**config.mk**
```make
export PLATFORM = asap7
export DESIGN_NAME = asrm_uart_tx_flat
export DESIGN_NICKNAME = d
export VERILOG_FILES = /design/src/rtl/asrm_uart_tx_pkg.sv /design/src/rtl/asrm_uart_tx_if.sv /design/src/rtl/asrm_fifo.sv /design/src/rtl/asrm_uart_tx.sv /design/src/flat_wrapper.sv
export SDC_FILE = /design/constraint.sdc
export NUM_CORES = 1
export LEC_CHECK = 0
export BUFFER_PORTS_ARGS = -buffer_cell BUFx2_ASAP7_75t_R
export CELL_PAD_IN_SITES_DETAIL_PLACEMENT = 2
export CELL_PAD_IN_SITES_GLOBAL_PLACEMENT = 2
export CORE_AREA = 1 1 21.4 17.6
export CORNER = BC
export DETAILED_ROUTE_END_ITERATION = 7
export DIE_AREA = 0 0 22.4 18.6
export PLACE_DENSITY_LB_ADDON = 0.1
export SLEW_MARGIN = 20
export SYNTH_ARGS = -nofsm -noshare
export SYNTH_HDL_FRONTEND = slang
export SYNTH_SLANG_ARGS = --single-unit
```
**constraint.sdc**
```tcl
# times in ps, capacitances in fF
create_clock -name clk -period 322 [get_ports clk]
set_input_delay 16.1 -clock clk [delete_from_list [all_inputs] [get_ports clk]]
set_output_delay 16.1 -clock clk [all_outputs]
set_load 2 [all_outputs]
```
**src/rtl/asrm_uart_tx_pkg.sv**
```systemverilog
// Shared definitions for the memory-mapped UART transmitter: register map,
// STATUS bit positions, FSM state encoding and the divisor reset value.
package asrm_uart_tx_pkg;

  localparam int OFF_DATA   = 0;
  localparam int OFF_STATUS = 1;
  localparam int OFF_DIV    = 2;

  localparam int ST_EMPTY  = 0;
  localparam int ST_FULL   = 1;
  localparam int ST_ACTIVE = 2;
  localparam int ST_OVF    = 3;

  localparam int DIV_RESET = 868;

  typedef enum logic [1:0] {
    S_IDLE  = 2'd0,
    S_START = 2'd1,
    S_DATA  = 2'd2,
    S_STOP  = 2'd3
  } tx_state_e;

endpackage

```
**src/rtl/asrm_uart_tx_if.sv**
```systemverilog
// CPU system-bus slice seen by the UART: address, write data, write strobe
// and the registered read data returned to the core.
interface asrm_uart_tx_if #(
  parameter int wordsize = 16
);
  logic [wordsize-1:0] addr;
  logic [wordsize-1:0] wdata;
  logic                write_en;
  logic [wordsize-1:0] rdata;

  modport master (output addr, output wdata, output write_en, input rdata);
  modport slave  (input addr, input wdata, input write_en, output rdata);
endinterface

```
**src/rtl/asrm_fifo.sv**
```systemverilog
// Synchronous FIFO with registered read data. A push while full is still
// accepted when a pop frees a slot on the same edge.
module asrm_fifo #(
  parameter int width = 8,
  parameter int depth = 8
) (
  input  logic             clk,
  input  logic             reset,
  input  logic             push,
  input  logic [width-1:0] din,
  input  logic             pop,
  output logic [width-1:0] dout,
  output logic             full,
  output logic             empty
);
  localparam int AW = $clog2(depth);
  localparam logic [AW:0]   FULL_CNT = (AW+1)'(depth);
  localparam logic [AW:0]   CNT_ONE  = 1;
  localparam logic [AW-1:0] PTR_ONE  = 1;

  logic [width-1:0] mem [depth];
  logic [AW-1:0]    wr_ptr;
  logic [AW-1:0]    rd_ptr;
  logic [AW:0]      count;
  logic             push_ok;
  logic             pop_ok;

  assign empty   = (count == '0);
  assign full    = (count == FULL_CNT);
  assign pop_ok  = pop && !empty;
  assign push_ok = push && (!full || pop_ok);

  // Pointers and occupancy; reset discards any queued entries.
  always_ff @(posedge clk) begin
    if (!reset) begin
      wr_ptr <= '0;
      rd_ptr <= '0;
      count  <= '0;
    end else begin
      if (push_ok) wr_ptr <= wr_ptr + PTR_ONE;
      if (pop_ok)  rd_ptr <= rd_ptr + PTR_ONE;
      case ({push_ok, pop_ok})
        2'b10:   count <= count + CNT_ONE;
        2'b01:   count <= count - CNT_ONE;
        default: ;
      endcase
    end
  end

  // Storage write and registered read on pop.
  always_ff @(posedge clk) begin
    if (push_ok) mem[wr_ptr] <= din;
    if (pop_ok)  dout <= mem[rd_ptr];
  end

endmodule

```
**src/rtl/asrm_uart_tx.sv**
```systemverilog
// Memory-mapped 8N1 transmitter: DATA/STATUS/DIV registers on the CPU bus,
// a byte FIFO and a start/data/stop shifting FSM with programmable divisor.
module asrm_uart_tx
  import asrm_uart_tx_pkg::*;
#(
  parameter int                  wordsize   = 16,
  parameter logic [wordsize-1:0] base_addr  = 16'hFF00,
  parameter int                  clk_div    = DIV_RESET,
  parameter int                  fifo_depth = 8
) (
  input  logic              clk,
  input  logic              reset,
  asrm_uart_tx_if.slave     bus,
  output logic              tx,
  output logic              busy
);
  localparam logic [wordsize-1:0] ONE         = 1;
  localparam logic [wordsize-1:0] ADDR_DATA   = base_addr + wordsize'(OFF_DATA);
  localparam logic [wordsize-1:0] ADDR_STATUS = base_addr + wordsize'(OFF_STATUS);
  localparam logic [wordsize-1:0] ADDR_DIV    = base_addr + wordsize'(OFF_DIV);

  // A divisor of zero would never let the baud counter expire; run it as 1.
  function automatic logic [wordsize-1:0] clamp_div(input logic [wordsize-1:0] d);
    return (d == '0) ? ONE : d;
  endfunction

  logic                hit_data, hit_status, hit_div;
  logic                prev_we;
  logic [wordsize-1:0] prev_addr;
  logic                wr_new;
  logic [wordsize-1:0] div_reg;
  logic                overflow;
  logic [wordsize-1:0] status;
  logic [wordsize-1:0] rd_mux;
  logic                push, pop, fifo_full, fifo_empty;
  logic [7:0]          fifo_dout;

  tx_state_e           state, state_n;
  logic [wordsize-1:0] baud_cnt, baud_n;
  logic [wordsize-1:0] div_act, div_act_n;
  logic [2:0]          bit_cnt, bit_n;
  logic                tx_n;

  assign hit_data   = (bus.addr == ADDR_DATA);
  assign hit_status = (bus.addr == ADDR_STATUS);
  assign hit_div    = (bus.addr == ADDR_DIV);
  assign wr_new     = bus.write_en && (!prev_we || (bus.addr != prev_addr));
  assign push       = wr_new && hit_data;
  assign busy       = !fifo_empty || (state != S_IDLE);

  asrm_fifo #(.width(8), .depth(fifo_depth)) u_fifo (
    .clk   (clk),
    .reset (reset),
    .push  (push),
    .din   (bus.wdata[7:0]),
    .pop   (pop),
    .dout  (fifo_dout),
    .full  (fifo_full),
    .empty (fifo_empty)
  );

  // Remember last cycle's strobe and address so a held write acts only once.
  always_ff @(posedge clk) begin
    if (!reset) begin
      prev_we   <= 1'b0;
      prev_addr <= '0;
    end else begin
      prev_we   <= bus.write_en;
      prev_addr <= bus.addr;
    end
  end

  // Divisor register and sticky overflow flag (write-1-to-clear).
  always_ff @(posedge clk) begin
    if (!reset) begin
      div_reg  <= wordsize'(clk_div);
      overflow <= 1'b0;
    end else begin
      if (wr_new && hit_div) div_reg <= bus.wdata;
      if (push && fifo_full && !pop)
        overflow <= 1'b1;
      else if (wr_new && hit_status && bus.wdata[ST_OVF])
        overflow <= 1'b0;
    end
  end

  // Read mux: STATUS on DATA/STATUS, DIV on DIV, zero everywhere else.
  always_comb begin
    status             = '0;
    status[ST_EMPTY]   = fifo_empty;
    status[ST_FULL]    = fifo_full;
    status[ST_ACTIVE]  = (state != S_IDLE);
    status[ST_OVF]     = overflow;
    rd_mux             = '0;
    if (hit_data || hit_status) rd_mux = status;
    else if (hit_div)           rd_mux = div_reg;
  end

  // Registered read data so it can be ORed onto the shared bus.
  always_ff @(posedge clk) begin
    if (!reset) bus.rdata <= '0;
    else        bus.rdata <= rd_mux;
  end

  // Transmit FSM state, counters and registered serial output.
  always_ff @(posedge clk) begin
    if (!reset) begin
      state    <= S_IDLE;
      baud_cnt <= '0;
      bit_cnt  <= '0;
      div_act  <= '0;
      tx       <= 1'b1;
    end else begin
      state    <= state_n;
      baud_cnt <= baud_n;
      bit_cnt  <= bit_n;
      div_act  <= div_act_n;
      tx       <= tx_n;
    end
  end

  // Next-state logic; the line level is computed from the next state so tx
  // changes on the same edge as the state it belongs to.
  always_comb begin
    state_n   = state;
    baud_n    = baud_cnt;
    bit_n     = bit_cnt;
    div_act_n = div_act;
    pop       = 1'b0;
    case (state)
      S_IDLE: begin
        if (!fifo_empty) begin
          pop       = 1'b1;
          div_act_n = clamp_div(div_reg);
          baud_n    = clamp_div(div_reg) - ONE;
          state_n   = S_START;
        end
      end
      S_START: begin
        if (baud_cnt == '0) begin
          baud_n  = div_act - ONE;
          bit_n   = 3'd0;
          state_n = S_DATA;
        end else begin
          baud_n = baud_cnt - ONE;
        end
      end
      S_DATA: begin
        if (baud_cnt == '0) begin
          baud_n = div_act - ONE;
          bit_n  = bit_cnt + 3'd1;
          if (bit_cnt == 3'd7) state_n = S_STOP;
        end else begin
          baud_n = baud_cnt - ONE;
        end
      end
      S_STOP: begin
        if (baud_cnt == '0) begin
          if (!fifo_empty) begin
            pop       = 1'b1;
            div_act_n = clamp_div(div_reg);
            baud_n    = clamp_div(div_reg) - ONE;
            state_n   = S_START;
          end else begin
            state_n = S_IDLE;
          end
        end else begin
          baud_n = baud_cnt - ONE;
        end
      end
      default: state_n = S_IDLE;
    endcase

    tx_n = 1'b1;
    case (state_n)
      S_START: tx_n = 1'b0;
      S_DATA:  tx_n = fifo_dout[bit_n];
      default: tx_n = 1'b1;
    endcase
  end

endmodule

```
**src/flat_wrapper.sv**
```systemverilog
// flat-port wrapper written by rule: the top's interface ports become plain ports
module asrm_uart_tx_flat import asrm_uart_tx_pkg::*;
#(
  parameter int                  wordsize   = 16,
  parameter logic [wordsize-1:0] base_addr  = 16'hFF00,
  parameter int                  clk_div    = DIV_RESET,
  parameter int                  fifo_depth = 8
)
  (clk, reset, tx, busy, bus_addr, bus_wdata, bus_write_en, bus_rdata);
  asrm_uart_tx_if #(.wordsize(wordsize)) bus_i ();
  input  logic clk;
  input  logic reset;
  output logic tx;
  output logic busy;
  input wire logic [$bits(bus_i.addr)-1:0] bus_addr;
  input wire logic [$bits(bus_i.wdata)-1:0] bus_wdata;
  input wire logic [$bits(bus_i.write_en)-1:0] bus_write_en;
  output wire logic [$bits(bus_i.rdata)-1:0] bus_rdata;
  assign bus_i.addr = bus_addr;
  assign bus_i.wdata = bus_wdata;
  assign bus_i.write_en = bus_write_en;
  assign bus_rdata = bus_i.rdata;
  asrm_uart_tx #(.wordsize(wordsize), .base_addr(base_addr), .clk_div(clk_div), .fifo_depth(fifo_depth)) u_core (.clk(clk), .reset(reset), .bus(bus_i), .tx(tx), .busy(busy));
endmodule
```
* After elaboration in Yosys (flattened, before gate mapping)
Memories as Yosys holds them, arrays and structs flattened. A register that Yosys moved wholly into a read port is not among the register bits.
Cells that the tools add are included.
** Word-level totals
- Register bits :: 98
- Bits in latches :: 0
- Bits in writable memories :: 64
- ROM bits :: 0
- Output and inout port bits :: 18
- Memories kept :: 1
** Cells by class
- Add/sub/neg operators :: 8
- $mul :: 0
- Div/mod/pow operators :: 0
- $lt $le $gt $ge :: 1
- Equal/unequal tests :: 14
- Shift operators :: 0
- Muxes and demuxes :: 31
- Bitwise operators :: 2
- Reductions and logical operators :: 28
** Memory list
- u_core.u_fifo.mem :: depth 8, bits a word 8, read ports 1, clocked after Yosys merged registers in 1, wr ports 1, line asrm_fifo.sv:21 : logic [width-1:0] mem [depth];
** Operator list (number)
- 2-to-1 mux 16 bit :: 6
- equality test 16 bit (second input constant) :: 3
- one-hot mux 16 bit (3 select lines) :: 1
- subtractor 16 x 1 -> 16 bit (second input constant) :: 3
- logical NOT 16 bit :: 2
- one-hot mux 16 bit (2 select lines) :: 1
- != test 16 bit :: 1
- 2-to-1 mux 2 bit :: 5
- adder 3 x 1 -> 3 bit (second input constant) :: 3
- logical AND 1 bit :: 9
- equality test 2 bit (second input constant) :: 4
- 2-to-1 mux 1 bit :: 8
- 2-to-1 mux 4 bit :: 2
- one-hot mux 2 bit (4 select lines) :: 1
- one-hot mux 4 bit (2 select lines) :: 1
- nonzero test 2 bit :: 4
- equality test 2 x 1 -> 1 bit (second input constant) :: 3
- 2-to-1 mux 3 bit :: 2
- one-hot mux 3 bit (2 select lines) :: 1
- adder 4 x 1 -> 4 bit (second input constant) :: 1
- equality test 4 bit (second input constant) :: 1
- logical NOT 1 bit :: 4
- logical NOT 4 bit :: 1
- logical OR 1 bit :: 4
- 11 further kinds :: 13

* Depth between registers and ports, before layout
- Word-level depth :: 9
- Mapped depth :: 12
- Depth with buffers taken out :: 10

* By module
A second synthesis with hierarchy kept.
** Second synthesis, totals
- Cell total of the unflattened synthesis :: 1028
- Area, all modules :: 131.045 um^2
** By module, submodules not included
- asrm_uart_tx :: times used 1, cells each 553, area an instance 71.544 um^2, sequential area each 25.661 um^2
- asrm_fifo :: times used 1, cells each 475, area an instance 59.501 um^2, sequential area each 23.911 um^2

* Least setup slack after synthesis
Ideal clock, no wire load.
- Kind :: reg2reg
- Start :: register u_core.baud_cnt[2]
- End :: register u_core.u_fifo.count[2]
- Arrival :: 278.2 ps
- Required time :: 306.9 ps
- Path slack :: 28.6 ps
- Stages on the path, launching flop included :: 11
- Buffers on the path :: 0
- Cells stage by stage :: DFFHQNx1 > AND5x2 > AND5x1 > AO21x1 > AND2x2 > AND2x2 > FAx1 > INVx1 > AND5x1 > AO21x1 > AO21x1
** On the way
- Word-level cells in the longest chain between the ends :: 8
- Elaborated cells between the ends (all ways) :: 10
** Ends and longest elaborated chain
- start, declared :: line asrm_uart_tx.sv:39 : logic [wordsize-1:0] baud_cnt, baud_n;
- start signal, assigned :: line asrm_uart_tx.sv:115 : baud_cnt <= baud_n;
- logical NOT 16 bit * :: line asrm_uart_tx.sv:158 : if (baud_cnt == '0) begin
- 2-to-1 mux 1 bit * :: line asrm_uart_tx.sv:158
- one-hot mux 1 bit (2 select lines) * :: line asrm_uart_tx.sv:130 : case (state)
- logical AND 1 bit * :: line asrm_fifo.sv:30 : assign pop_ok = pop && !empty;
- logical OR 1 bit :: line asrm_fifo.sv:31 : assign push_ok = push && (!full || pop_ok);
- logical AND 1 bit :: line asrm_fifo.sv:31
- equality test 2 x 1 -> 1 bit or equality test 2 bit (tied branches) :: line asrm_fifo.sv:42 : case ({push_ok, pop_ok})
- one-hot mux 4 bit (2 select lines) or nonzero test 2 bit (tied branches)
- end signal, assigned :: line asrm_fifo.sv:43 : 2'b10: count <= count + CNT_ONE;
- end signal, assigned :: line asrm_fifo.sv:44 : 2'b01: count <= count - CNT_ONE;
- end, declared :: line asrm_fifo.sv:24 : logic [AW:0] count;
Mark *: on every way between the ends. The rest lies on a longest branch, timed or not.
A chain may end at the register's enable or synchronous reset.

* Final worst setup path
- Start :: register u_core.prev_addr[6]
- End :: register u_core.u_fifo.count[2]
** On the way
- Word-level cells in the longest chain between the ends :: 7
- Elaborated cells between the ends (all ways) :: 9
** Ends and longest elaborated chain
- start, declared :: line asrm_uart_tx.sv:29 : logic [wordsize-1:0] prev_addr;
- start signal, assigned :: line asrm_uart_tx.sv:69 : prev_addr <= bus.addr;
- != test 16 bit * :: line asrm_uart_tx.sv:47 : assign wr_new = bus.write_en && (!prev_we || (bus.addr != prev_addr));
- logical OR 1 bit * :: line asrm_uart_tx.sv:47
- logical AND 1 bit * :: line asrm_uart_tx.sv:47
- logical AND 1 bit * :: line asrm_uart_tx.sv:48 : assign push = wr_new && hit_data;
- logical AND 1 bit * :: line asrm_fifo.sv:31
- equality test 2 x 1 -> 1 bit or equality test 2 bit (tied branches) :: line asrm_fifo.sv:42
- one-hot mux 4 bit (2 select lines) or nonzero test 2 bit (tied branches)
Marked as above.

==> results.cfg <==
[floorplanning]
io_pins = 53
placementRows = 61
die_width_um = 22.4
start_util = 0.392
die_y_um = 18.6
core_um2 = 335
die_area_um2 = 417

[synthesis]
ys_warn_count = 1
ys_seq_area_frac = 0.377
synth.distinct_cells = 35
synth.top_cell.area_share = 0.377
synthTopCellsByArea = DFFHQNx1, NAND2x1, OA21x2
syn-num-nets = 1061
syn_inst = 1025
ys_async_sr_fraction = 0
synth_area_leader_cell = DFFHQNx1
ys_seq_elements = 170
syn_area_per_cell_um2 = 0.128
syn_area_um2 = 132
synth_flop_cell = DFFHQNx1

[critical_path]
critical_path.startpoint = u_core.prev_addr[6]
cp_max_fo = 11
worstSetupStartpointType = flop
worstSetupEndpointType = flop
ff2ff_setup_slack_ps = 27
rr_startpoint = u_core.prev_addr[6]
worstPathArrival_ps = 351
worstPathRequired_ps = 377
critical_path_class = flop to flop

[clocking]
htreeDepth = 4
postCtsSetupBuffers = 0
clock_sinks = 170
cts_tree = built
cts.reportedPaths.clkPinSlew_ps = 14
clock_latency_ps = 65
cts_buffer_depth = 2
cts_made_buffers = 17
cts_root_buffer = BUFx4

[pwr]
total_leakage_power_nw = 103
power.density_nw_per_um2 = 22000
ir_drop_v = 0.00618

[status]
status = finished clean

[sta]
hold_viol = 0
tns_ps = 0
hold-worst-slack_ps = 3.10
finalCritPeriodShare = 0.917
final-max-slew-violation-count = 0
fin_crit_ps = 295
setup_viol_count_final = 0
rsz0062_at_grt = no
worstMarginPinSlew_ps = 102
slew_headroom = 0.683
finClkSkew_ps = 4.96
timing.fmax_ghz = 3.39

[grt]
gr-total-overflow = 0
grt_start_max_net_pins = 71
grt_pass1_wl_mm = 5.04
grt_pass1_vias = 9255
track_usage = 0.0963

[worst_hold_path]
min_path_type = input port to flop
hold_path_startpoint = bus_wdata[1]

[detailed_routing]
first_pass_iters = 4
wirelength_mm = 3.26
drtIter0Drc = 198
viasPerCell = 7.40
dr_wl_m4_um = 138
wl_m2_mm = 1.54
num_vias = 9492
ant_nets = 0
wire_per_inst_um = 2.55
drcViolationCount = 0
m3_length_mm = 1.53

[layout]
top_register = u_core.u_fifo.mem
area_growth_pct = 13.5
drive_gt1_frac = 0.433
antenna_cells = 0
largest_reg_flops = 64
fin_nets = 1184

[flow_run]
drv_cap = 0

[placed_design]
gp_congestion = 0.557
dp_hpwl_mm = 2.14
io_buffers = 52
## layer usage
metal / part of all wire / vias up / track usage
M1: - / 3740 / -
M2: 0.47 / 5395 / 0.245
M3: 0.47 / 300 / 0.188
M4: 0.042 / 57 / 0.0180
M5: 0.017 / 0 / 0.0175
M6: 0 / 0 / 0
M7: 0 / - / 0
## worst paths after layout
path / to / cells after the start
worst max register to register: u_core.u_fifo.count[2] / 10
worst min-delay path: u_core.u_fifo.mem[4][1] / 4
worst min register to register: u_core.u_fifo.dout[0] / 1
worst max-delay path: u_core.u_fifo.count[2] / 10
## cells in the final DEF (no fill, tap or decap), drive strengths merged, types with 2 or more instances in the layout
cell | netlist | final
OA211 | 73 | 73
BUF | 72 | 199
OR4 | 7 | 7
OAI21 | 20 | 20
AO22 | 6 | 6
NOR3 | 4 | 4
OR5 | 9 | 9
NAND3 | 3 | 3
AOI211 | 3 | 3
NOR2 | 19 | 19
XOR2 | 18 | 18
AND2 | 74 | 74
INV | 98 | 101
XNOR2 | 29 | 29
CKINVDC | 0 | 5
OR2 | 11 | 11
OR3 | 26 | 26
AND3 | 40 | 40
DFFHQN | 170 | 170
AO21 | 46 | 46
OA21 | 86 | 86
AND5 | 12 | 12
AOI21 | 18 | 18
AND4 | 27 | 27
AO221 | 7 | 7
AO32 | 4 | 4
NAND2 | 137 | 137
AO211 | 2 | 2
## where the power goes
group | total [W] | switching (W) | internal, W
logic | 0.00135 | 0.000678 | 0.000669
registers | 0.00109 | 0.000122 | 0.000968
clock network | 0.000843 | 0.000356 | 0.000487
total | 0.00328 | 0.00116 | 0.00212
## stage by stage
step	instance area (µm²)	utilization	instances	power [W]	worst slack (ps)
2_1_floorplan	132	-	1025	0.00224	28.6
3_3_place_gp	135	0.402	1150	0.00243	34.6
3_5_place_dp	135	0.402	1150	0.00244	30.4
4_1_cts	149	0.445	1281	0.00329	29.9
5_1_grt	149	0.445	1282	0.00338	18.3
6_report	149	0.445	1282	0.00328	26.6
## cell usage after synthesis, drive strengths merged (9+ instances only)
cell type,number
OAI21,20
OA211,73
OA21,86
AOI21,18
AND3,40
XOR2,18
DFFHQN,170
OR5,9
BUF,72
XNOR2,29
AND2,74
AO21,46
OR3,26
AND5,12
NAND2,137
OR2,11
AND4,27
NOR2,19
INV,98
## area by class of cell
class	count	area [µm²]
fill	2097	186
multi-input combinational	685	71.3
sequential	170	49.6
timing repair buffer	176	13.3
clock buffer	23	5.22
inverter	98	4.29
tap	122	3.56
clock inverter	8	1.98
## kinds of logic (layout without fill, tap and decap cells)
group           Yosys count  in the layout  share of synthesized area
compound gates          268            268                      0.224
fa+ha+maj                 1              1                    0.00155
flops                   170            170                      0.377
simple gates            369            369                      0.260
xor+xnor                 47             47                     0.0573
buf+inv                 170            305                     0.0807
## timing repair
item | CTS | global route
gates resized for setup | 0 | 0
setup endpoints to repair | 0 | 0
hold buffers | 100 | 1
endpoints found under the hold margin | 102 | 1
## critical path, stage by stage (launching register included)
cell	delay, ps
DFFHQNx1	39
XOR2x2	26
AND4x1	25
AND4x1	31
AO211x2	37
AND2x2	31
FAx1	25
INVx1	11
AND5x1	30
AO21x1	14
AO21x1	13
Power figures use the tool's default switching activity.
